## src/rtl/password_confirm.sv

```systemverilog
// 4-digit BCD password checker: stores a code, rewrites it on changePass, compares on confirmPass.
// Optional lockout after repeated failed attempts is built when CONFIRM_LOCKOUT_EN is defined.
module password_confirm #(
  parameter logic [15:0] DEFAULT_PASS = 16'h4781
`ifdef CONFIRM_LOCKOUT_EN
  ,
  parameter int unsigned MAX_TRIES    = 3
`endif
) (
  input  logic        clk,
  input  logic        rst,
  input  logic        changePass,
  input  logic        confirmPass,
  input  logic [15:0] password,
  output logic        error,
  output logic        right
);

  typedef enum logic [1:0] {StIdle, StChange, StCheck, StLocked} state_e;

  state_e      state_q;
  logic [15:0] memory_q;
  logic        pass_bcd;
  logic        match;

`ifdef CONFIRM_LOCKOUT_EN
  logic [1:0]  fail_q;
  logic        confirm_q;
`endif

  always_comb begin
    pass_bcd = 1'b1;
    for (int i = 0; i < 4; i++) begin
      if (password[4*i +: 4] > 4'd9) pass_bcd = 1'b0;
    end
  end

  assign match = (password == memory_q);

  always_ff @(posedge clk or negedge rst) begin
    if (!rst) begin
      state_q  <= StIdle;
      memory_q <= DEFAULT_PASS;
      right    <= 1'b0;
      error    <= 1'b0;
`ifdef CONFIRM_LOCKOUT_EN
      fail_q    <= 2'd0;
      confirm_q <= 1'b0;
`endif
    end else begin
`ifdef CONFIRM_LOCKOUT_EN
      confirm_q <= confirmPass;
`endif
      case (state_q)
        StIdle, StChange, StCheck: begin
          if (changePass) begin
            // Write wins over compare; a non-BCD code is dropped and flagged.
            state_q <= StChange;
            right   <= 1'b0;
            error   <= ~pass_bcd;
            if (pass_bcd) begin
              memory_q <= password;
`ifdef CONFIRM_LOCKOUT_EN
              fail_q   <= 2'd0;
`endif
            end
          end else if (confirmPass) begin
            state_q <= StCheck;
            right   <= match;
            error   <= ~match;
`ifdef CONFIRM_LOCKOUT_EN
            // Only the first cycle of a confirm pulse counts as an attempt.
            if (!confirm_q) begin
              if (match) begin
                fail_q <= 2'd0;
              end else begin
                if (fail_q != 2'd3) fail_q <= fail_q + 2'd1;
                if (32'(fail_q) + 32'd1 >= MAX_TRIES) state_q <= StLocked;
              end
            end
`endif
          end else begin
            state_q <= StIdle;
            right   <= 1'b0;
            error   <= 1'b0;
          end
        end
`ifdef CONFIRM_LOCKOUT_EN
        StLocked: begin
          right <= 1'b0;
          error <= 1'b1;
        end
`endif
        default: begin
          state_q <= StIdle;
          right   <= 1'b0;
          error   <= 1'b0;
        end
      endcase
    end
  end

endmodule

```

## config.mk

```make
export PLATFORM = asap7
export DESIGN_NAME = password_confirm
export DESIGN_NICKNAME = d
export VERILOG_FILES = /design/src/rtl/password_confirm.sv
export SDC_FILE = /design/constraint.sdc
export NUM_CORES = 1
export LEC_CHECK = 0
export BUFFER_PORTS_ARGS = -buffer_cell BUFx2_ASAP7_75t_R
export CAP_MARGIN = 30
export CORE_MARGIN = 1
export CORE_UTILIZATION = 59
export CORNER = TC
export CTS_CLUSTER_DIAMETER = 5
export DETAILED_ROUTE_END_ITERATION = 10
export PLACE_DENSITY = 0.95
export SLEW_MARGIN = 0
export SYNTH_ARGS = -nofsm -noshare
export SYNTH_HDL_FRONTEND = slang
export SYNTH_SLANG_ARGS = --single-unit
```

## constraint.sdc

```tcl
# times in ps, capacitances in fF
create_clock -name clk -period 623 [get_ports clk]
set_input_delay 62.3 -clock clk [delete_from_list [all_inputs] [get_ports clk]]
set_output_delay 62.3 -clock clk [all_outputs]
set_load 0.5 [all_outputs]
```

==> impl_metrics.env, run 1 <==
export IMPL_worst_slew_pin_slew_ps=137
export IMPL_avgSynthCellArea_um2=0.170
export IMPL_initialDrtViolationCount=11
export IMPL_rr_startpoint="state_q[0]"
export IMPL_tritoncts="built"
export IMPL_ir_drop_mv=2.83
export IMPL_rsz0062_at_grt="false"
export IMPL_crit_top_cell="OA21x2"
export IMPL_max_stage_delay_ps=70
export IMPL_io_buffers=21
export IMPL_final_cells=168
export IMPL_cts_root_buf="BUFx2"
export IMPL_critPathSlowestCell="OR2x2"
export IMPL_fmax_mhz=4060
export IMPL_totalWireLength_um=268
export IMPL_wl_m4_um=23
export IMPL_hold_viol_final=0
export IMPL_crit_chain="OA21x2 -> INVx1 -> OR2x2 -> NAND2x1 -> OA21x2"
export IMPL_endpoint_kind="flop"
export IMPL_areaGrowthSynthToFinish_pct=18.2
export IMPL_wl_m2_um=94
export IMPL_gp_congestion=0.482
export IMPL_hpwlAfterDp_um=206
export IMPL_cts_buffers=3
export IMPL_maxSlewViolCount=0
export IMPL_yosysMostFrequentCell="OA21x2"
export IMPL_slew_limit_headroom_pct=57.3
export IMPL_period_share_pct=39.5
export IMPL_synth_top_area_share_pct=48.0
export IMPL_arrival_ps=278
export IMPL_ys_flop_type="DFFASRHQNx1"
export IMPL_async_flop_share_pct=100
export IMPL_clock_sinks=20
export IMPL_fin_nets=153
export IMPL_fillers=109
export IMPL_grt_pass1_wl_um=445
export IMPL_start_kind="flop"
export IMPL_worst_endpoint_required_ps=655
export IMPL_synth_warnings=1
export IMPL_synth_seq_cells=20
export IMPL_power_density_nw_per_um2=5690
export IMPL_multi_input_area_um2=7.16
export IMPL_outcome="finished, final reports clean"
export IMPL_design_area_um2=18.7
export IMPL_cts_setup_buffers=0
export IMPL_grt_ovfl_total=0
export IMPL_initial_core_util_pct=63.3
export IMPL_hold_class="primary input to async pin"
export IMPL_antennaDiodeCount=0
export IMPL_drtPass1Iterations=2
export IMPL_timing_final_crit_period_ps=246
export IMPL_crit_fanout=32
export IMPL_yosysUniqueCellTypes=17
export IMPL_cts_repair_resized=0
export IMPL_path_clk_slew_ps=36
export IMPL_fp_coreArea_um2=24.9
export IMPL_grt_pass1_vias=970
export IMPL_routedWlPerCell_um=1.60
export IMPL_fp_dieW_um=7.17
export IMPL_dr_wl_m3_um=136
export IMPL_synthCells=93
export IMPL_routed_top_layer="M5"
export IMPL_seq_area_um2=7.58
export IMPL_yosysTopAreaCell="DFFASRHQNx1"
export IMPL_die_h_um=7.17
export IMPL_htree_num_levels=1
export IMPL_final_setup_tns_ps=0
export IMPL_synth_area_leaders="DFFASRHQNx1 48%, XOR2x2 16%, OA21x2 14%, NAND2x1 9.4%, BUFx12f 3.3%"
export IMPL_cts_path_max_buffers=2
export IMPL_track_usage_pct=6.94
export IMPL_vias=993
export IMPL_dp_cells=164
export IMPL_synth_seq_area_share_pct=48.0
export IMPL_grt_max_degree=33
export IMPL_leakage_nw=11.4
export IMPL_setup_violations=0
export IMPL_clk_latency_ps=47
export IMPL_ant_nets=0
export IMPL_drive_above_1_share_pct=48.5
export IMPL_dieArea_um2=51.5
export IMPL_viasPerCell=5.91
export IMPL_holdBufCountCts=0
export IMPL_pin_count=22
export IMPL_critical_path_class="flop to flop"
export IMPL_placed_cell_area_um2=18.4
export IMPL_yosys_top_cells_count="21 x OA21x2, 20 x DFFASRHQNx1, 17 x NAND2x1, 16 x XOR2x2, 4 x INVx1"
export IMPL_rows=18
export IMPL_maxCapViolations=0
export IMPL_drc=0
export IMPL_crit_path_start="state_q[0]"
export IMPL_synth_area_um2=15.8
export IMPL_fin_worst_skew_ps=4.04
==> cells by family (layout without fill, tap and decap cells) <==
logic type,after synthesis,count (layout),share of synthesized area [%]
AND/OR/NAND/NOR,24,24,13.9
AO/OA/AOI/OAI,23,23,15.1
flip-flops,20,20,48.0
XOR/XNOR,16,16,16.3
buffers and inverters,9,29,6.37
other,1,20,0.277
==> worst paths after layout <==
| path | endpoint | slack, ps | cells after the start |
|---|---|---|---|
| worst max-delay path | memory_q[7] | 377 | 5 |
| worst min-delay path | memory_q[4] | 19 | 1 |
| worst max register to register | memory_q[7] | 377 | 5 |
| worst min register to register | memory_q[3] | 71 | 2 |
| max in group asynchronous | memory_q[0] | 548 | 1 |
| min in group clk | state_q[0] | 29 | 2 |
==> through the flow <==
stage / total power, mW / util, % / hold WS, ps / setup slack (ps)
3_5_place_dp: 0.0892 / 73.7 / 73.0 / 329
3_3_place_gp: 0.0879 / 73.7 / 70.8 / 334
5_1_grt: 0.109 / 74.9 / 20.9 / 365
4_1_cts: 0.106 / 74.9 / 21.5 / 377
2_1_floorplan: 0.0836 / - / 35.6 / 383
6_report: 0.106 / 74.9 / 19.1 / 377
==> final cells by class <==
type	instances	area share (%)
clock buffers	3	1.17
clock inverters	1	0.391
inverters	4	0.938
multi-input cells	63	38.4
flip-flops and latches	20	40.6
well taps	36	5.62
tie cells	20	4.69
repair buffers	21	8.20
==> sequential cells by signal, summed over array words and instances, names as in the netlist <==
name      count
memory_q     16
right         1
state_q       2
error         1
==> placed cells by master, fill, tap and decap left out, drive strengths merged <==
master	count
OA211	1
AND4	2
TIEHI	20
AND3	1
NAND2	17
AO22	1
XOR2	16
INV	5
DFFASRHQN	20
OA21	21
OR2	1
OR4	1
BUF	24
AND5	2
==> per-layer routing <==
| metal | GRT usage, % | vias to the layer above |
|---|---|---|
| M1 | - | 364 |
| M2 | 14.3 | 558 |
| M3 | 14.2 | 57 |
| M4 | 2.65 | 14 |
| M5 | 2.96 | 0 |
| M6 | 0 | 0 |
| M7 | 0 | - |
==> worst max-delay path, delay by kind of cell (launching register included) <==
kind,cells,cell delay (ps)
buffers and inverters,1,9
DFF,1,66
AOI/OAI and AO/OA,2,55
and+or+nand+nor,2,97
==> power by group <==
part	switching, mW	internal (mW)
sequential	0.00711	0.0450
combinational	0.0119	0.0243
clock	0.0123	0.00568
total	0.0313	0.0750
Power figures use the tool's default switching activity.
==> run 2: changes to the inputs <==
--- a/config.mk
+++ b/config.mk
@@ -5,14 +5,15 @@
 export SDC_FILE = /design/constraint.sdc
 export NUM_CORES = 1
 export LEC_CHECK = 0
+export ABC_AREA = 1
 export BUFFER_PORTS_ARGS = -buffer_cell BUFx2_ASAP7_75t_R
 export CAP_MARGIN = 30
 export CORE_MARGIN = 1
-export CORE_UTILIZATION = 59
+export CORE_UTILIZATION = 56
 export CORNER = TC
 export CTS_CLUSTER_DIAMETER = 5
 export DETAILED_ROUTE_END_ITERATION = 10
-export PLACE_DENSITY = 0.95
+export PLACE_DENSITY = 0.9
 export SLEW_MARGIN = 0
 export SYNTH_ARGS = -nofsm -noshare
 export SYNTH_HDL_FRONTEND = slang
==> constraint.sdc (replaced) <==
# times in ps, capacitances in fF
create_clock -name clk -period 230 [get_ports clk]
set_input_delay 23 -clock clk [delete_from_list [all_inputs] [get_ports clk]]
set_output_delay 23 -clock clk [all_outputs]
set_load 0.5 [all_outputs]
==> run 2 against run 1 <==
- power increased to 2.7 times the previous value
- die area increased by 11%
- combinational power increased to 2.8 times the previous value
- critical path depth unchanged
- flip-flop and latch count unchanged
- sequential power increased to 2.7 times the previous value
- clock skew decreased by 0.65 ps
- register-to-register slack got worse by 350 ps
- non-clock buffer count increased by 12
- clock power increased by 140%
==> impl_metrics.env, run 2 <==
export IMPL_outcome="finished, final reports clean"
export IMPL_grt_pass1_vias=1116
export IMPL_final_common_cell="BUFx2"
export IMPL_initialDrtViolationCount=19
export IMPL_top_register="memory_q"
export IMPL_vias=1030
export IMPL_power_density_nw_per_um2=13600
export IMPL_whs_path_depth=3
export IMPL_antennaDiodeCount=0
export IMPL_fmax_mhz=4890
export IMPL_drtPass1Iterations=2
export IMPL_synth_warnings=1
export IMPL_arrival_ps=231
export IMPL_drive_above_1_share_pct=35.7
export IMPL_endpoint_kind="flop"
export IMPL_synthCells=106
export IMPL_clk_latency_ps=45
export IMPL_yosys_top_cells_count="28 x NAND2x1, 21 x OAI21x1, 20 x DFFASRHQNx1, 16 x XOR2x2, 7 x NOR2x1"
export IMPL_setup_violations=0
export IMPL_synth_seq_cells=20
export IMPL_internal_power_mw=0.191
export IMPL_pin_count=22
export IMPL_rows=20
export IMPL_synth_area_um2=17.2
export IMPL_routedWlPerCell_um=1.31
export IMPL_track_usage_pct=6.22
export IMPL_totalWireLength_um=258
export IMPL_finalCoreUtilization_pct=71.0
export IMPL_cts_path_max_buffers=2
export IMPL_die_h_um=7.55
export IMPL_yosysUniqueCellTypes=15
export IMPL_rsz0062_at_grt="false"
export IMPL_areaGrowthSynthToFinish_pct=22.5
export IMPL_viasPerCell=5.23
export IMPL_fp_dieW_um=7.55
export IMPL_gp_congestion=0.463
export IMPL_io_buffers=21
export IMPL_synth_top_area_share_pct=44.0
export IMPL_critical_path_class="flop to flop"
export IMPL_placed_cell_area_um2=20.0
export IMPL_clkPwrFrac_pct=14.9
export IMPL_ff2ff_path_depth=5
export IMPL_final_setup_tns_ps=0
export IMPL_hold_class="primary input to flop"
export IMPL_p_seq_share_pct=49.6
export IMPL_power_share_combinational_pct=35.5
export IMPL_dieArea_um2=57.0
export IMPL_slew_limit_headroom_pct=70.1
export IMPL_start_kind="flop"
export IMPL_swShare_pct=33.2
export IMPL_cts_setup_buffers=0
export IMPL_fp_coreArea_um2=29.7
export IMPL_initial_core_util_pct=57.9
export IMPL_reg_top3="memory_q (16), state_q (2)"
export IMPL_total_power_mw=0.286
export IMPL_async_flop_share_pct=100
export IMPL_fin_nets=179
export IMPL_ir_drop_mv=7.88
export IMPL_grt_ovfl_total=0
export IMPL_worst_slew_pin_slew_ps=95.7
export IMPL_period_share_pct=88.8
export IMPL_ys_flop_type="DFFASRHQNx1"
export IMPL_avgSynthCellArea_um2=0.163
export IMPL_maxCapViolations=0
export IMPL_clock_sinks=20
export IMPL_path_clk_slew_ps=31
export IMPL_p_sw_mw=0.0949
export IMPL_largest_reg_flops=16
export IMPL_maxSlewViolCount=0
export IMPL_leakage_nw=12.9
export IMPL_synth_seq_area_share_pct=44.0
export IMPL_tritoncts="built"
export IMPL_grt_max_degree=33
export IMPL_most_common_layout_cells="36 x BUFx2, 28 x NAND2x1, 21 x OAI21x1"
export IMPL_hpwlAfterDp_um=207
export IMPL_grt_pass1_wl_um=462
export IMPL_fillers=163
export IMPL_yosysTopAreaCell="DFFASRHQNx1"
export IMPL_synth_area_leaders="DFFASRHQNx1 44%, XOR2x2 15%, NAND2x1 14%, OAI21x1 14%, NOR2x1 3.6%"
export IMPL_cts_root_buf="BUFx2"
export IMPL_fin_worst_skew_ps=3.39
export IMPL_design_area_um2=21.1
export IMPL_crit_fanout=32
export IMPL_cts_buffers=3
export IMPL_yosysMostFrequentCell="NAND2x1"
export IMPL_htree_num_levels=1
export IMPL_hold_viol_final=0
export IMPL_timing_final_crit_period_ps=204
export IMPL_worst_endpoint_required_ps=257
export IMPL_drc=0
export IMPL_ant_nets=0
-- run 2: what timing repair did --
item,in CTS,in global routing
hold endpoints to repair,28,3
hold buffers,9,3
resized for setup,0,0
-- run 2: cell families after synthesis --
family | after synthesis | synth area share (%)
AOI/OAI and AO/OA | 22 | 14.9
xor gates and xnor gates | 16 | 14.9
buffers and inverters | 8 | 5.33
DFF | 20 | 44.0
other | 1 | 0.254
and+or+nand+nor | 39 | 20.6
-- run 2: path summary, 6_finish.rpt --
check                            start            to  slack, ps
setup / recovery            state_q[1]   memory_q[1]         26
hold / removal             password[3]   memory_q[3]        0.9
setup reg to reg            state_q[1]   memory_q[1]         26
hold reg to reg            memory_q[6]   memory_q[6]         57
max in group asynchronous          rst  memory_q[10]        161
min in group asynchronous          rst   memory_q[1]         16
-- run 2: final cells by class --
| cell class | instances | area, µm² | area share, % |
|---|---|---|---|
| clock buffers | 3 | 0.219 | 1.04 |
| inverters | 4 | 0.175 | 0.829 |
| multi-input cells | 77 | 8.69 | 41.2 |
| flip-flops and latches | 20 | 7.58 | 35.9 |
| well taps | 40 | 1.17 | 5.52 |
| tie cells | 20 | 0.875 | 4.14 |
| repair buffers | 33 | 2.41 | 11.4 |
-- run 2: metal layers --
metal  global-route usage [%]  wire length, µm  vias up
M7                          0                0        -
M6                          0                0        0
M5                       3.08               14        0
M4                       1.73               19       15
M3                       12.9              132       49
M2                       12.7               91      551
M1                          -                -      415
-- run 2: power by group through the flow --
stage,clock [mW],combinational [mW],sequential (mW)
CTS,0.0439,0.102,0.142
floorplan,0,0.0845,0.142
finish,0.0425,0.102,0.142
detailed placement,0,0.0989,0.145
global placement,0,0.0968,0.143
global route,0.0466,0.106,0.143
-- run 2: worst max-delay path: stages, from the launching register on --
cell	delay [ps]
DFFASRHQNx1	67
NOR2x1	23
NOR2x2	15
AND2x6	45
NAND2x1	19
OAI21x1	11
-- run 2: stage by stage --
step,hold slack [ps],instances,setup WS [ps]
2_1_floorplan,-3.67,125,42.3
3_3_place_gp,40.0,182,31.3
3_5_place_dp,40.1,182,26.9
4_1_cts,0.118,194,25.7
5_1_grt,0.0607,197,15.9
6_report,0.893,197,25.7
==> run 3: changes to the inputs <==
--- a/config.mk
+++ b/config.mk
@@ -13,6 +13,7 @@
 export CORNER = TC
 export CTS_CLUSTER_DIAMETER = 5
 export DETAILED_ROUTE_END_ITERATION = 10
+export MAX_ROUTING_LAYER = M5
 export PLACE_DENSITY = 0.9
 export SLEW_MARGIN = 0
 export SYNTH_ARGS = -nofsm -noshare
==> run 3 against run 2 <==
- the flow now finishes with violations (negative hold slack)
- maximum frequency down 2.2%
- die area unchanged
- via count down 1.6%
- final area up 0.69%
- register-to-register slack worse by 5 ps
- non-clock buffer count up 2
- sequential share of layout area down 0.25 points
- sequential power about the same
- power up 0.23%
- combinational power about the same
- routed wire length down 3.1%
- hold slack worse by 2.3 ps
- critical endpoint is now memory_q[3]
==> impl_metrics.env, run 3 (synthesized netlist as in run 2, its figures left out) <==
export IMPL_outcome="complete, but fails checks"
export IMPL_violations="negative hold slack"
export IMPL_drive_above_1_share_pct=36.5
export IMPL_grt_max_degree=33
export IMPL_clk_latency_ps=46
export IMPL_ff2ff_path_depth=5
export IMPL_path_clk_slew_ps=32
export IMPL_slew_limit_headroom_pct=69.5
export IMPL_wl_m4_um=15
export IMPL_period_share_pct=90.8
export IMPL_p_seq_share_pct=49.3
export IMPL_setup_violations=0
export IMPL_ant_nets=0
export IMPL_rows=20
export IMPL_largest_reg_flops=16
export IMPL_track_usage_pct=7.92
export IMPL_fin_worst_skew_ps=3.38
export IMPL_power_share_combinational_pct=35.6
export IMPL_crit_fanout=32
export IMPL_fin_nets=181
export IMPL_antennaDiodeCount=0
export IMPL_grt_ovfl_total=0
export IMPL_leakage_nw=13.1
export IMPL_placed_cell_area_um2=20.0
export IMPL_maxCapViolations=0
export IMPL_ir_drop_mv=7.67
export IMPL_gp_congestion=0.501
export IMPL_critical_path_class="flop to flop"
export IMPL_maxSlewViolCount=0
export IMPL_worst_slew_pin_slew_ps=97.6
export IMPL_tritoncts="built"
export IMPL_r2r_end="memory_q[3]"
export IMPL_viasPerCell=5.10
export IMPL_arrival_ps=236
export IMPL_p_sw_mw=0.0952
export IMPL_rsz0062_at_grt="false"
export IMPL_final_common_cell="BUFx2"
export IMPL_fmax_mhz=4790
export IMPL_dp_cells=182
export IMPL_grt_pass1_vias=1119
export IMPL_vias=1014
export IMPL_fp_coreArea_um2=29.7
export IMPL_finalCoreUtilization_pct=71.5
export IMPL_cts_path_max_buffers=2
export IMPL_cts_setup_buffers=0
export IMPL_design_area_um2=21.3
export IMPL_drc=0
export IMPL_pin_count=22
export IMPL_whs_ps=-1.39
export IMPL_htree_num_levels=1
export IMPL_hold_viol_final=2
export IMPL_rr_startpoint="state_q[1]"
export IMPL_areaGrowthSynthToFinish_pct=23.3
export IMPL_timing_final_crit_period_ps=209
export IMPL_worst_endpoint_required_ps=257
export IMPL_reg_top3="memory_q (16), state_q (2)"
export IMPL_reg2reg_slack_ps=21
export IMPL_initial_core_util_pct=57.9
export IMPL_final_cells=199
export IMPL_top_register="memory_q"
export IMPL_dr_wl_m3_um=131
export IMPL_hold_class="primary input to async pin"
export IMPL_total_power_mw=0.287
export IMPL_grt_pass1_wl_um=454
export IMPL_wl_m2_um=88
export IMPL_swShare_pct=33.2
export IMPL_final_setup_tns_ps=0
export IMPL_dieArea_um2=57.0
export IMPL_cts_root_buf="BUFx2"
export IMPL_endpoint_kind="flop"
export IMPL_internal_power_mw=0.192
export IMPL_clock_sinks=20
export IMPL_most_common_layout_cells="38 x BUFx2, 28 x NAND2x1, 21 x OAI21x1"
export IMPL_hpwlAfterDp_um=203
export IMPL_die_h_um=7.55
export IMPL_fp_dieW_um=7.55
export IMPL_drtPass1Iterations=3
export IMPL_cts_buffers=3
export IMPL_clkPwrFrac_pct=15.1
export IMPL_io_buffers=21
export IMPL_initialDrtViolationCount=7
export IMPL_totalWireLength_um=250
export IMPL_power_density_nw_per_um2=13500
export IMPL_start_kind="flop"
export IMPL_routedWlPerCell_um=1.26
[run 3: cell types whose count changed in the layout (fill, tap and decap cells not counted)]
cell	previous run	this run
BUFx2	36	38
[run 3: critical path, cell delays in order, from the launching register on]
cell and delay, ps:
DFFASRHQNx1 67, NOR2x1 23, NOR2x2 15, AND2x6 42
NAND2x1 20, OAI21x1 11
[run 3: how the worst max path moves through the flow]
stage	endpoint	cells after the start	startpoint	slack [ps]
finish	memory_q[3]	5	state_q[1]	21
global placement	memory_q[3]	5	state_q[1]	31
floorplan	memory_q[10]	5	state_q[1]	42
global route	memory_q[3]	5	state_q[1]	16
detailed placement	memory_q[3]	5	state_q[1]	28
CTS	memory_q[3]	5	state_q[1]	27
[run 3: area by class of cell]
cell class                      count  area (µm²)
Multi-Input combinational cell     77        8.69
Fill cell                         156        8.49
Sequential cell                    20        7.58
Timing Repair Buffer               35        2.55
Tap cell                           40        1.17
Tie cell                           20       0.875
Clock buffer                        3       0.219
Inverter                            4       0.175
[run 3: repair_timing]
action,4_1_cts,5_1_grt
hold buffers,11,3
resized for setup,0,0
endpoints found under the hold margin,30,3
[run 3: metrics by stage]
| stage | setup WS, ps | hold slack (ps) |
|---|---|---|
| 2_1_floorplan | 42.3 | -3.67 |
| 3_3_place_gp | 31.2 | 40.0 |
| 3_5_place_dp | 28.1 | 40.6 |
| 4_1_cts | 26.8 | 0.0408 |
| 5_1_grt | 15.8 | 0.0877 |
| 6_report | 21.1 | -1.39 |
[run 3: metal layers]
metal	GRT usage (%)	part of all wire (%)
M4	1.65	6.0
M5	2.86	6.0
M6	-	0
M3	12.9	52
M2	12.2	35
M7	-	0
[run 3: power groups by stage]
| stage | Sequential (mW) | Combinational (mW) | Clock [mW] |
|---|---|---|---|
| floorplan | 0.142 | 0.0845 | 0 |
| global placement | 0.143 | 0.0968 | 0 |
| detailed placement | 0.145 | 0.0987 | 0 |
| CTS | 0.142 | 0.102 | 0.0441 |
| global route | 0.143 | 0.108 | 0.0458 |
| finish | 0.141 | 0.102 | 0.0434 |
